**src/rtl/rob_commit.sv**
```systemverilog
// In-order reorder buffer feeding the register-file write-back port.
// Entries are allocated at the tail, completed from the CDB in any order,
// and retired strictly from the head. Register writes are emitted as a
// one-cycle rob_we strobe with index/data already stable one cycle earlier.
//
// state  | meaning
// -------+-------------------------------------------------------------
// IDLE   | waiting for the head entry to be done; non-writers pop here
// SETUP  | rob_windex/rob_wdata loaded, rob_we rises on the next edge
// STROBE | rob_we high for this cycle; head pops at the end of it

module rob_commit #(
  parameter int DEPTH = 8,
  parameter int TAG_W = 3
) (
  input  logic             clk,
  input  logic             rst_n,
  input  logic             issue_valid,
  input  logic [5:0]       issue_op,
  input  logic [4:0]       issue_dest,
  output logic             issue_ready,
  output logic [TAG_W-1:0] issue_tag,
  input  logic             cdb_valid,
  input  logic [TAG_W-1:0] cdb_tag,
  input  logic [31:0]      cdb_data,
  input  logic             flush,
  output logic             rob_we,
  output logic [31:0]      rob_wdata,
  output logic [4:0]       rob_windex,
  output logic [TAG_W:0]   rob_count
);

  typedef enum logic [1:0] {
    IDLE   = 2'd0,
    SETUP  = 2'd1,
    STROBE = 2'd2
  } state_t;

  localparam logic [TAG_W:0]   FULL_CNT = (TAG_W+1)'(DEPTH);
  localparam logic [TAG_W-1:0] PTR_ONE  = TAG_W'(1);

  logic [DEPTH-1:0] ent_valid;
  logic [DEPTH-1:0] ent_done;
  logic [DEPTH-1:0] ent_wr;
  logic [4:0]       ent_dest [DEPTH];
  logic [31:0]      ent_data [DEPTH];

  logic [TAG_W-1:0] head;
  logic [TAG_W-1:0] tail;
  logic [TAG_W:0]   count;
  state_t           state;

  logic             issue_accept;
  logic             op_writes;
  logic             cdb_hit;
  logic             head_ready;
  logic [TAG_W-1:0] head_nxt;
  logic             nxt_ready;
  logic             pop;
  logic [TAG_W:0]   count_nxt;

  assign issue_ready  = (count != FULL_CNT);
  assign issue_tag    = tail;
  assign rob_count    = count;
  assign issue_accept = issue_valid && issue_ready;

  // sw and bne retire without touching the register file
  assign op_writes = (issue_op != 6'b000111) && (issue_op != 6'b001000);

  // The allocate guard is belt-and-braces: a free tail slot is never valid.
  assign cdb_hit = cdb_valid && ent_valid[cdb_tag] && !ent_done[cdb_tag]
                   && !(issue_accept && (cdb_tag == tail));

  assign head_ready = ent_valid[head] && ent_done[head];
  assign head_nxt   = head + PTR_ONE;
  assign nxt_ready  = ent_valid[head_nxt] && ent_done[head_nxt] && ent_wr[head_nxt];

  // A head pops either as a silent retire from IDLE or at the end of its strobe
  assign pop = !flush && (((state == IDLE) && head_ready && !ent_wr[head])
                          || (state == STROBE));

  // Occupancy update for simultaneous allocate and retire
  always_comb begin
    count_nxt = count;
    case ({issue_accept, pop})
      2'b10:   count_nxt = count + 1'b1;
      2'b01:   count_nxt = count - 1'b1;
      default: count_nxt = count;
    endcase
  end

  // Entry storage: allocate at tail, capture CDB results, free popped head
  always_ff @(posedge clk or negedge rst_n) begin
    if (!rst_n) begin
      ent_valid <= '0;
      ent_done  <= '0;
      ent_wr    <= '0;
      for (int i = 0; i < DEPTH; i++) begin
        ent_dest[i] <= '0;
        ent_data[i] <= '0;
      end
    end else if (flush) begin
      ent_valid <= '0;
      ent_done  <= '0;
    end else begin
      if (pop) begin
        ent_valid[head] <= 1'b0;
      end
      if (issue_accept) begin
        ent_valid[tail] <= 1'b1;
        ent_done[tail]  <= 1'b0;
        ent_wr[tail]    <= op_writes;
        ent_dest[tail]  <= issue_dest;
      end
      if (cdb_hit) begin
        ent_done[cdb_tag] <= 1'b1;
        ent_data[cdb_tag] <= cdb_data;
      end
    end
  end

  // Head/tail pointers and occupancy count
  always_ff @(posedge clk or negedge rst_n) begin
    if (!rst_n) begin
      head  <= '0;
      tail  <= '0;
      count <= '0;
    end else if (flush) begin
      head  <= '0;
      tail  <= '0;
      count <= '0;
    end else begin
      if (pop) begin
        head <= head_nxt;
      end
      if (issue_accept) begin
        tail <= tail + PTR_ONE;
      end
      count <= count_nxt;
    end
  end

  // Commit FSM with registered write-back outputs
  always_ff @(posedge clk or negedge rst_n) begin
    if (!rst_n) begin
      state      <= IDLE;
      rob_we     <= 1'b0;
      rob_wdata  <= '0;
      rob_windex <= '0;
    end else if (flush) begin
      state  <= IDLE;
      rob_we <= 1'b0;
    end else begin
      case (state)
        IDLE: begin
          rob_we <= 1'b0;
          if (head_ready && ent_wr[head]) begin
            rob_windex <= ent_dest[head];
            rob_wdata  <= ent_data[head];
            state      <= SETUP;
          end
        end
        SETUP: begin
          rob_we <= 1'b1;
          state  <= STROBE;
        end
        STROBE: begin
          rob_we <= 1'b0;
          if (nxt_ready) begin
            rob_windex <= ent_dest[head_nxt];
            rob_wdata  <= ent_data[head_nxt];
            state      <= SETUP;
          end else begin
            state <= IDLE;
          end
        end
        default: begin
          rob_we <= 1'b0;
          state  <= IDLE;
        end
      endcase
    end
  end

endmodule

```
**config.mk**
```make
export PLATFORM = asap7
export DESIGN_NAME = rob_commit
export DESIGN_NICKNAME = d
export VERILOG_FILES = /design/src/rtl/rob_commit.sv
export SDC_FILE = /design/constraint.sdc
export NUM_CORES = 1
export LEC_CHECK = 0
export ABC_AREA = 1
export BUFFER_PORTS_ARGS = -buffer_cell BUFx3_ASAP7_75t_R
export CORE_ASPECT_RATIO = 0.8
export CORE_MARGIN = 0.75
export CORE_UTILIZATION = 44
export CORNER = BC
export CTS_BUF_LIST = BUFx8_ASAP7_75t_R BUFx16f_ASAP7_75t_R
export DETAILED_ROUTE_END_ITERATION = 6
export GPL_TIMING_DRIVEN = 0
export PLACE_DENSITY = 0.64
export SLEW_MARGIN = 40
export SYNTH_ARGS = -nofsm -noshare
export SYNTH_HDL_FRONTEND = slang
export SYNTH_SLANG_ARGS = --single-unit
```
**constraint.sdc**
```tcl
# times in ps, capacitances in fF
create_clock -name clk -period 740 [get_ports clk]
set_input_delay 37 -clock clk [delete_from_list [all_inputs] [get_ports clk]]
set_output_delay 37 -clock clk [all_outputs]
set_load 1 [all_outputs]
```
==> qor.txt, run 1 <==
worst r2r path cells: 9
first-pass GRT wire length: 16.0 mm
Distinct cells, synth: 38
async set-reset flop share out of synthesis: 100%
outcome: completed
Synth Flop Type: DFFASRHQNx1
DR iter-0 viols: 755
sequential fraction of the synthesis area: 41.1%
Vias/cell: 8.72
overall routing resource usage: 15.7%
CTS Buffer Depth: 3
commonest non-fill, non-tap cells in the layout: OAI21x1 (576), INVx1 (434), DFFASRHQNx1 (370), TIEHIx1 (370), OA21x2 (204)
sw frac: 36.1%
CP Buf/Inv Count: 2
DR WL M4: 1.97 mm
Mapped Area: 341 sq um
Startpoint Class: register
CP Capture Type: register
drt total wl: 11.5 mm
insertion delay to the later sink of the worst-skew pair: 77 ps
cts repair resizes: 0
Tmin final: 330 ps
clock sink count: 370
Simple-Gate Fraction of Synth Area: 8.45%
routability cong.: 0.652
M3 routed wirelength: 5.32 mm
unrepaired setup endpoints after global routing: no
clock buffer count from CTS: 21
worst slack at placement: 425 ps
clock share of power: 38.7%
worst r2r src: state[0]$_DFFE_PN0P_
IO Port Bufs: 94
starting density of the core: 44.2%
Slew Viols, Final: 0
DRC viols: 0
Final Hold Fails: 0
drt pass-1 iters: 6
Syn Inst Count: 2475
hold path depth: 4
P&R area growth vs syn: 13.0%
I/O pin cnt: 97
CP Max Fanout: 9
Nets: 3065
vias in the first global route: 23900
slowest stage cell, crit path: OAI21x1
htree depth: 1
Post-CTS Setup Inserts: 0
Psw: 0.514 mW
Max VDD drop: 0.00184 V
die area: 862 sq um
WP data arrival: 391 ps
CP dominant cell by count: INVx1
CTS tree: done
commonest non-fill, non-tap cell in the layout: OAI21x1
largest family of logic cells by synthesized area: compound AO/OA/AOI/OAI gates
worst path cell trace: INVx1, NOR2x1, INVx1, OAI21x1, NAND2x2, FAx1, XNOR2x2, XOR2x2, OAI22x1
Worst-path clk slew: 18 ps
post-DR wirelength/cell: 3.54 um
Core Util, Final: 49.9%
fraction of layout cells with a size suffix above 1: 20.8%
total gr overflow: 0
Core ar.: 773 sq um
Design Power: 1.42 mW
Pwr Density: 3690 nW/um^2
combinational group share of total power: 22.0%
Via Count: 28400
RR Endpoint: rob_count[2]$_DFFE_PN0P_
xor/xnor share of the synthesized area: 0.141%
Int Power: 0.909 mW
Die Wd: 32.6 um
Worst Hold Launch: flush
Die Height: 26.4 um
max-cap violation count: 0
Reg power frac: 39.4%
Largest delay share family, worst path: buffers and inverters
Syn. warnings: 1
HP Class: in -> reg
root buffer cell: BUFx8
largest net degree at the start of global routing: 101
adder-cell share of the synthesized area: 0.0598%
Row Count: 92
Final WS setup: 410 ps
setup_tns: 0 ps
Mean Syn Cell Area: 0.138 sq um
CP required: 801 ps
diode count: 0
top achievable clock speed: 3.03 GHz
worst-margin pin slew: 252 ps
reg2reg setup slack: 410 ps
WHS Endpoint: ent_valid[5]$_DFF_PN0_
Seq cells post-synth: 370
HPWL Detailed: 8.11 mm
Final setup viols: 0
Relative slew margins: 21.2%
Setup CP Type: reg -> reg
Detail Route Antenna Nets: 0
Post-Route Skew: 9.46 ps
compound-gate portion of the synthesized area: 39.8%
Leak: 213 nW
final period utilization: 44.6%
Largest stage delay, worst path: 51 ps
length of routed wiring on M2: 3.89 mm
power by group through the flow:
stage	registers (mW)	logic (mW)	clock network [mW]
global placement	0.575	0.294	0
finish	0.561	0.313	0.550
detailed placement	0.573	0.301	0
floorplan	0.569	0.237	0
global route	0.563	0.326	0.572
CTS	0.561	0.307	0.552
kinds of logic (layout without fill, tap and decap cells):
kind of cell	Yosys count	in the layout
flops	370	370
fa+ha+maj	1	1
compound gates	1154	1154
xor+xnor	3	3
simple gates	309	309
buf+inv	637	820
other cells	1	370
per-layer routing:
metal | share of wire [%] | GRT usage (%) | up-vias
M3 | 46 | 30.6 | 3007
M6 | 0.29 | 0.281 | 0
M1 | - | - | 9126
M7 | 0 | 0 | -
M5 | 2.8 | 2.40 | 20
M4 | 17 | 6.58 | 343
M2 | 34 | 37.2 | 15900
flip-flops by register name (all words and copies together) (netlist names):
name,cells
ent_data,256
state,2
rob_we,1
rob_wdata,32
head,3
issue_tag,3
rob_count,4
ent_done,8
rob_windex,5
ent_wr,8
ent_valid,8
ent_dest,40
tightest hold or removal path: stages:
cell and delay (ps):
BUFx2 10, BUFx3 18, NOR2x1 10, AO21x1 14
through the flow:
step	hold WS (ps)	area [sq um]	instances
floorplan	20.1	357	2844
global placement	38.4	372	3169
detailed placement	38.3	374	3173
CTS	0.159	385	3254
global route	1.61	386	3258
finish	1.78	386	3258
final cells by class:
cell class / instances / area (sq um)
flip-flops and latches: 370 / 140
inverters: 441 / 19.5
clock inverters: 14 / 1.09
tie cells: 370 / 16.2
well taps: 231 / 6.74
plain buffers: 196 / 16.3
multi-input cells: 1467 / 165
clock buffers: 23 / 6.65
repair buffers: 146 / 13.9
fillers: 4012 / 387
cell usage after synthesis, types with 4 or more instances:
library cell	instances	share of area [%]
AND2x2	11	0.28
AND3x1	54	1.4
AND4x1	6	0.18
AO21x1	67	1.7
AO221x1	81	3.5
AO22x1	46	1.8
AO32x1	27	0.92
AOI21x1	48	1.6
AOI22x1	95	4.1
BUFx2	128	2.7
BUFx3	41	1.1
BUFx4f	20	0.68
BUFx6f	4	0.17
DFFASRHQNx1	370	41
INVx1	432	5.5
INVx2	7	0.12
NAND2x1	86	2.2
NAND2x2	12	0.51
NOR2x1	114	2.9
OA211x2	6	0.21
OA21x2	204	6.1
OAI21x1	576	20
OR4x1	15	0.45
repair_timing:
action,in CTS,in global routing
hold buffers,44,1
endpoints found under the setup margin,0,0
hold endpoints to repair,353,6
worst max-delay path by stage:
stage,endpoint,start,depth (start not counted)
floorplan,rob_count[2]$_DFFE_PN0P_,head[1]$_DFFE_PN0P_,12
global placement,ent_data[164]$_DFFE_PN0P_,rst_n,1
detailed placement,rob_count[2]$_DFFE_PN0P_,state[0]$_DFFE_PN0P_,9
CTS,rob_count[2]$_DFFE_PN0P_,state[0]$_DFFE_PN0P_,9
global route,rob_count[2]$_DFFE_PN0P_,state[0]$_DFFE_PN0P_,9
finish,rob_count[2]$_DFFE_PN0P_,state[0]$_DFFE_PN0P_,9
Power figures use the tool's default switching activity.
==> run 2: changes to the inputs <==
Clock period 740 ps to 310 ps, I/O delays scaled along.
==> qor.txt, run 2 (synthesis results as in run 1) <==
area of the multi-input gates: 165 sq um
DP Area: 374 sq um
die area: 862 sq um
Max VDD drop: 0.00443 V
unrepaired setup endpoints after global routing: no
Die Height: 26.4 um
worst slack at placement: -4.51 ps
DR iter-0 viols: 842
Nets: 3192
Row Count: 92
CP required: 368 ps
outcome: completed
WP data arrival: 367 ps
first-pass GRT wire length: 16.3 mm
Final Cell Area: 396 sq um
register name with the most flops: ent_data
starting density of the core: 44.2%
worst hold-check slack: 1.37 ps
Setup CP Type: reg -> reg
Relative slew margins: 33.6%
Detail Route Antenna Nets: 0
worst path cell trace: BUFx6f, BUFx6f, NOR2x1, INVx1, BUFx2, BUFx2, OA21x2, AO221x1, OA21x2, AOI21x1
HP Class: in -> reg
P&R area growth vs syn: 16.0%
Tmin final: 308 ps
fill cell count: 4126
root buffer cell: BUFx8
Via Count: 28900
Final Hold Fails: 0
max reg flops: 256
clock buffer count from CTS: 21
fraction of layout cells with a size suffix above 1: 24.0%
drt total wl: 11.7 mm
Final WS setup: 1.59 ps
diode count: 0
max-cap violation count: 0
CP Capture Type: register
insertion delay to the later sink of the worst-skew pair: 77 ps
Leak: 221 nW
largest net degree at the start of global routing: 101
Die Wd: 32.6 um
Vias/cell: 8.54
CTS tree: done
DRC viols: 0
Worst-path clk slew: 20 ps
total gr overflow: 0
commonest non-fill, non-tap cells in the layout: OAI21x1 (576), INVx1 (434), DFFASRHQNx1 (370), TIEHIx1 (370), BUFx2 (291)
Core ar.: 773 sq um
HPWL Detailed: 8.11 mm
slowest stage cell, crit path: DFFASRHQNx1
Largest stage delay, worst path: 47 ps
overall routing resource usage: 15.9%
commonest non-fill, non-tap cell in the layout: OAI21x1
IO Port Bufs: 94
Top Registers: ent_data (256), ent_dest (40), rob_wdata (32)
htree depth: 1
Post-Route Skew: 8.58 ps
worst-margin pin slew: 213 ps
I/O pin cnt: 97
Core Util, Final: 51.3%
drt pass-1 iters: 7
top achievable clock speed: 3.24 GHz
post-DR wirelength/cell: 3.44 um
clock sink count: 370
Startpoint Class: register
setup_tns: 0 ps
CP Max Fanout: 10
vias in the first global route: 24600
CTS Buffer Depth: 3
final period utilization: 99.5%
Slew Viols, Final: 0
Pwr Density: 8710 nW/um^2
routability cong.: 0.652
Final setup viols: 0
Seq. cell area: 140 sq um
## run 2: area by class of cell
class	instances	area share, %
multi-input cells	1467	41.7
flip-flops and latches	370	35.4
repair buffers	274	6.03
inverters	441	4.92
plain buffers	195	4.16
tie cells	370	4.09
well taps	231	1.70
clock buffers	23	1.68
clock inverters	14	0.276
## run 2: metrics by stage
stage               std cells  total power, mW
finish                   3385             3.45
floorplan                2844             1.92
global route             3385             3.54
global placement         3169             2.07
detailed placement       3173             2.09
CTS                      3376             3.42
## run 2: worst paths after layout
check | from | end | slack (ps) | cells past startpoint
setup reg to reg | head[0]$_DFFE_PN0P_ | rob_wdata[30]$_DFFE_PN0P_ | 2 | 10
hold reg to reg | rob_windex[2]$_DFFE_PN0P_ | rob_windex[2]$_DFFE_PN0P_ | 38 | 1
hold / removal | cdb_data[19] | ent_data[19]$_DFFE_PN0P_ | 1 | 5
min in group asynchronous | rst_n | ent_data[21]$_DFFE_PN0P_ | 13 | 6
max in group asynchronous | rst_n | ent_data[103]$_DFFE_PN0P_ | 89 | 10
setup / recovery | head[0]$_DFFE_PN0P_ | rob_wdata[30]$_DFFE_PN0P_ | 2 | 10
## run 2: layer usage
| metal | vias to the layer above | track usage (%) | wire length (um) |
|---|---|---|---|
| M6 | 0 | 0.281 | 45 |
| M5 | 25 | 2.45 | 323 |
| M4 | 360 | 6.59 | 1990 |
| M1 | 9380 | - | - |
| M7 | - | 0 | 0 |
| M2 | 16100 | 37.5 | 3910 |
| M3 | 2998 | 31.2 | 5380 |
## run 2: critical path, delay by kind of cell (launching register included)
family          cells  cell delay, ps
buf+inv             5             128
compound gates      4              70
flops               1              47
simple gates        1              31
## run 2: timing repair
| item | CTS | global route |
|---|---|---|
| setup buffers | 2 | 4 |
| hold endpoints to repair | 426 | 2 |
| hold buffers | 164 | 1 |
| cloned | 0 | 0 |
| gates resized for setup | 1 | 9 |
| endpoints found under the setup margin | 14 | 25 |
## run 2: where the power goes
part,internal [mW],switching [mW]
combinational,0.306,0.494
clock,0.630,0.683
sequential,1.27,0.0643
==> run 3: changes to the inputs <==
Settings changed: ABC_AREA 1 to not set, PLACE_DENSITY 0.64 to 0.67.
Clock period 310 ps to 280 ps, I/O delays scaled along.
==> qor.txt, run 3 <==
outcome: finished with violations
failing checks: negative setup slack
Core ar.: 711 sq um
Syn. warnings: 1
final period utilization: 109%
Post-Route Skew: 9.86 ps
M3 routed wirelength: 4.89 mm
Die Height: 25.5 um
I/O pin cnt: 97
overall routing resource usage: 15.5%
worst hold-check slack: 5.25 ps
Pwr Density: 12100 nW/um^2
vias in the first global route: 22900
Relative slew margins: 38.0%
max-cap violation count: 0
drt total wl: 10.7 mm
most common cell in the netlist: OA21x2
Worst-path clk slew: 22 ps
CP required: 338 ps
diode count: 0
CP Max Fanout: 9
Final WS setup: -24.0 ps
Tmin final: 304 ps
Vias/cell: 8.41
first-pass GRT wire length: 14.8 mm
unrepaired setup endpoints after global routing: yes
HP Class: in -> reg
Mapped Area: 316 sq um
most frequent cells after synthesis: OA21x2 (397), DFFASRHQNx1 (370), NAND2x1 (337), AO21x1 (210), BUFx2 (143)
DR WL M4: 1.94 mm
CTS Buffer Depth: 3
Max VDD drop: 0.00505 V
worst-margin pin slew: 198 ps
HPWL Detailed: 7.42 mm
slowest stage cell, crit path: DFFASRHQNx1
CTS tree: done
Final setup viols: 42
Die Wd: 31.5 um
DRC viols: 0
Slew Viols, Final: 0
register name with the most flops: ent_data
starting density of the core: 44.5%
drt pass-1 iters: 6
Row Count: 88
async set-reset flop share out of synthesis: 100%
DR iter-0 viols: 863
IO Port Bufs: 96
Largest stage delay, worst path: 51 ps
DP Area: 349 sq um
routability cong.: 0.650
Leak: 257 nW
Top Registers: ent_data (256), ent_dest (40), rob_wdata (32)
total gr overflow: 0
commonest non-fill, non-tap cells in the layout: OA21x2 (397), DFFASRHQNx1 (370), TIEHIx1 (370), NAND2x1 (334), BUFx2 (282)
fraction of layout cells with a size suffix above 1: 42.8%
clock buffer count from CTS: 21
Synth Flop Type: DFFASRHQNx1
root buffer cell: BUFx8
Core Util, Final: 53.2%
post-DR wirelength/cell: 3.37 um
length of routed wiring on M2: 3.43 mm
top achievable clock speed: 3.29 GHz
commonest non-fill, non-tap cell in the layout: OA21x2
Final Cell Area: 378 sq um
Final Hold Fails: 0
Seq cells post-synth: 370
Mean Syn Cell Area: 0.142 sq um
area of the multi-input gates: 155 sq um
Syn Inst Count: 2231
fill cell count: 3796
insertion delay to the later sink of the worst-skew pair: 76 ps
Distinct cells, synth: 38
Detail Route Antenna Nets: 0
largest net degree at the start of global routing: 100
P&R area growth vs syn: 19.5%
die area: 802 sq um
Synth area leader: DFFASRHQNx1
Seq. cell area: 140 sq um
CP Capture Type: register
Startpoint Class: register
htree depth: 1
max reg flops: 256
clock sink count: 370
Setup CP Type: reg -> reg
area share of the largest cell type after synthesis: 44.4%
setup_tns: -319 ps
sequential fraction of the synthesis area: 44.4%
Via Count: 26700
Synth area leaders: DFFASRHQNx1 (44%), OA21x2 (13%), NAND2x1 (9.3%)
worst path cell trace: BUFx6f, NOR2x1, OA211x2, OR4x1, NOR3x1, OR3x2, OR3x1, FAx1, OR5x1, BUFx3, NAND2x1, AO21x1
Nets: 2990
WP data arrival: 362 ps
Design Power: 4.57 mW
## run 3: kinds of logic (layout without fill, tap and decap cells)
| group | count (synthesis) | in the layout | synth area share, % |
|---|---|---|---|
| AO/OA/AOI/OAI | 848 | 848 | 29.0 |
| AND/OR/NAND/NOR | 702 | 702 | 19.7 |
| flip-flops | 370 | 370 | 44.4 |
| buffers and inverters | 304 | 657 | 6.62 |
| XOR/XNOR | 5 | 5 | 0.254 |
| adder cells (fa/ha/maj) | 1 | 1 | 0.0645 |
| other | 1 | 370 | 0.0138 |
## run 3: final cells by class
| cell class | instances | area share (%) |
|---|---|---|
| well taps | 221 | 1.71 |
| multi-input cells | 1556 | 41.1 |
| plain buffers | 187 | 4.92 |
| repair buffers | 317 | 7.27 |
| flip-flops and latches | 370 | 37.1 |
| tie cells | 370 | 4.28 |
| inverters | 115 | 1.37 |
| clock buffers | 24 | 1.81 |
| clock inverters | 14 | 0.378 |
## run 3: worst paths after layout
kind                                            from                        end  slack, ps  cells after the start
setup / recovery                 head[2]$_DFFE_PN0P_   rob_count[2]$_DFFE_PN0P_        -24                     12
hold / removal                            cdb_tag[2]   ent_data[63]$_DFFE_PN0P_          5                      6
setup reg to reg                 head[2]$_DFFE_PN0P_   rob_count[2]$_DFFE_PN0P_        -24                     12
hold reg to reg            rob_wdata[10]$_DFFE_PN0P_  rob_wdata[10]$_DFFE_PN0P_         40                      1
max in group asynchronous                      rst_n  ent_data[211]$_DFFE_PN0P_         53                     11
min in group asynchronous                      rst_n           rob_we$_DFF_PN0_          6                      6
## run 3: where the power goes
part           internal (mW)  leakage [nW]  switching [mW]
sequential              1.96          46.4           0.166
clock                  0.719          7.69           0.768
combinational          0.557           203           0.400
total                   3.23           257            1.33
## run 3: routing by layer
layer | vias up | track usage (%) | share of wire, %
M7 | - | 0.105 | 0.075
M6 | 6 | 0.124 | 0.39
M5 | 38 | 3.30 | 3.6
M4 | 368 | 7.56 | 18
M3 | 2714 | 30.0 | 46
M2 | 14800 | 35.1 | 32
M1 | 8789 | - | -
## run 3: worst max-delay path, delay by kind of cell (launching register included)
kind / cells / cell delay [ps]
and+or+nand+nor: 7 / 138
DFF: 1 / 51
AOI/OAI and AO/OA: 2 / 42
buffers and inverters: 2 / 35
adders and majority gates: 1 / 19
## run 3: metrics by stage
step           instances  worst slack [ps]
6_report            3174             -24.0
5_1_grt             3174             -29.0
4_1_cts             3153             -14.3
3_5_place_dp        2921             -40.3
3_3_place_gp        2917              -101
2_1_floorplan       2600             -16.7
## run 3: timing repair
action,CTS,global route
setup buffers,16,12
pin swaps,11,14
hold endpoints to repair,540,9
gates resized for setup,67,44
gates cloned,3,4
hold buffers,176,2
setup endpoints to repair,286,166
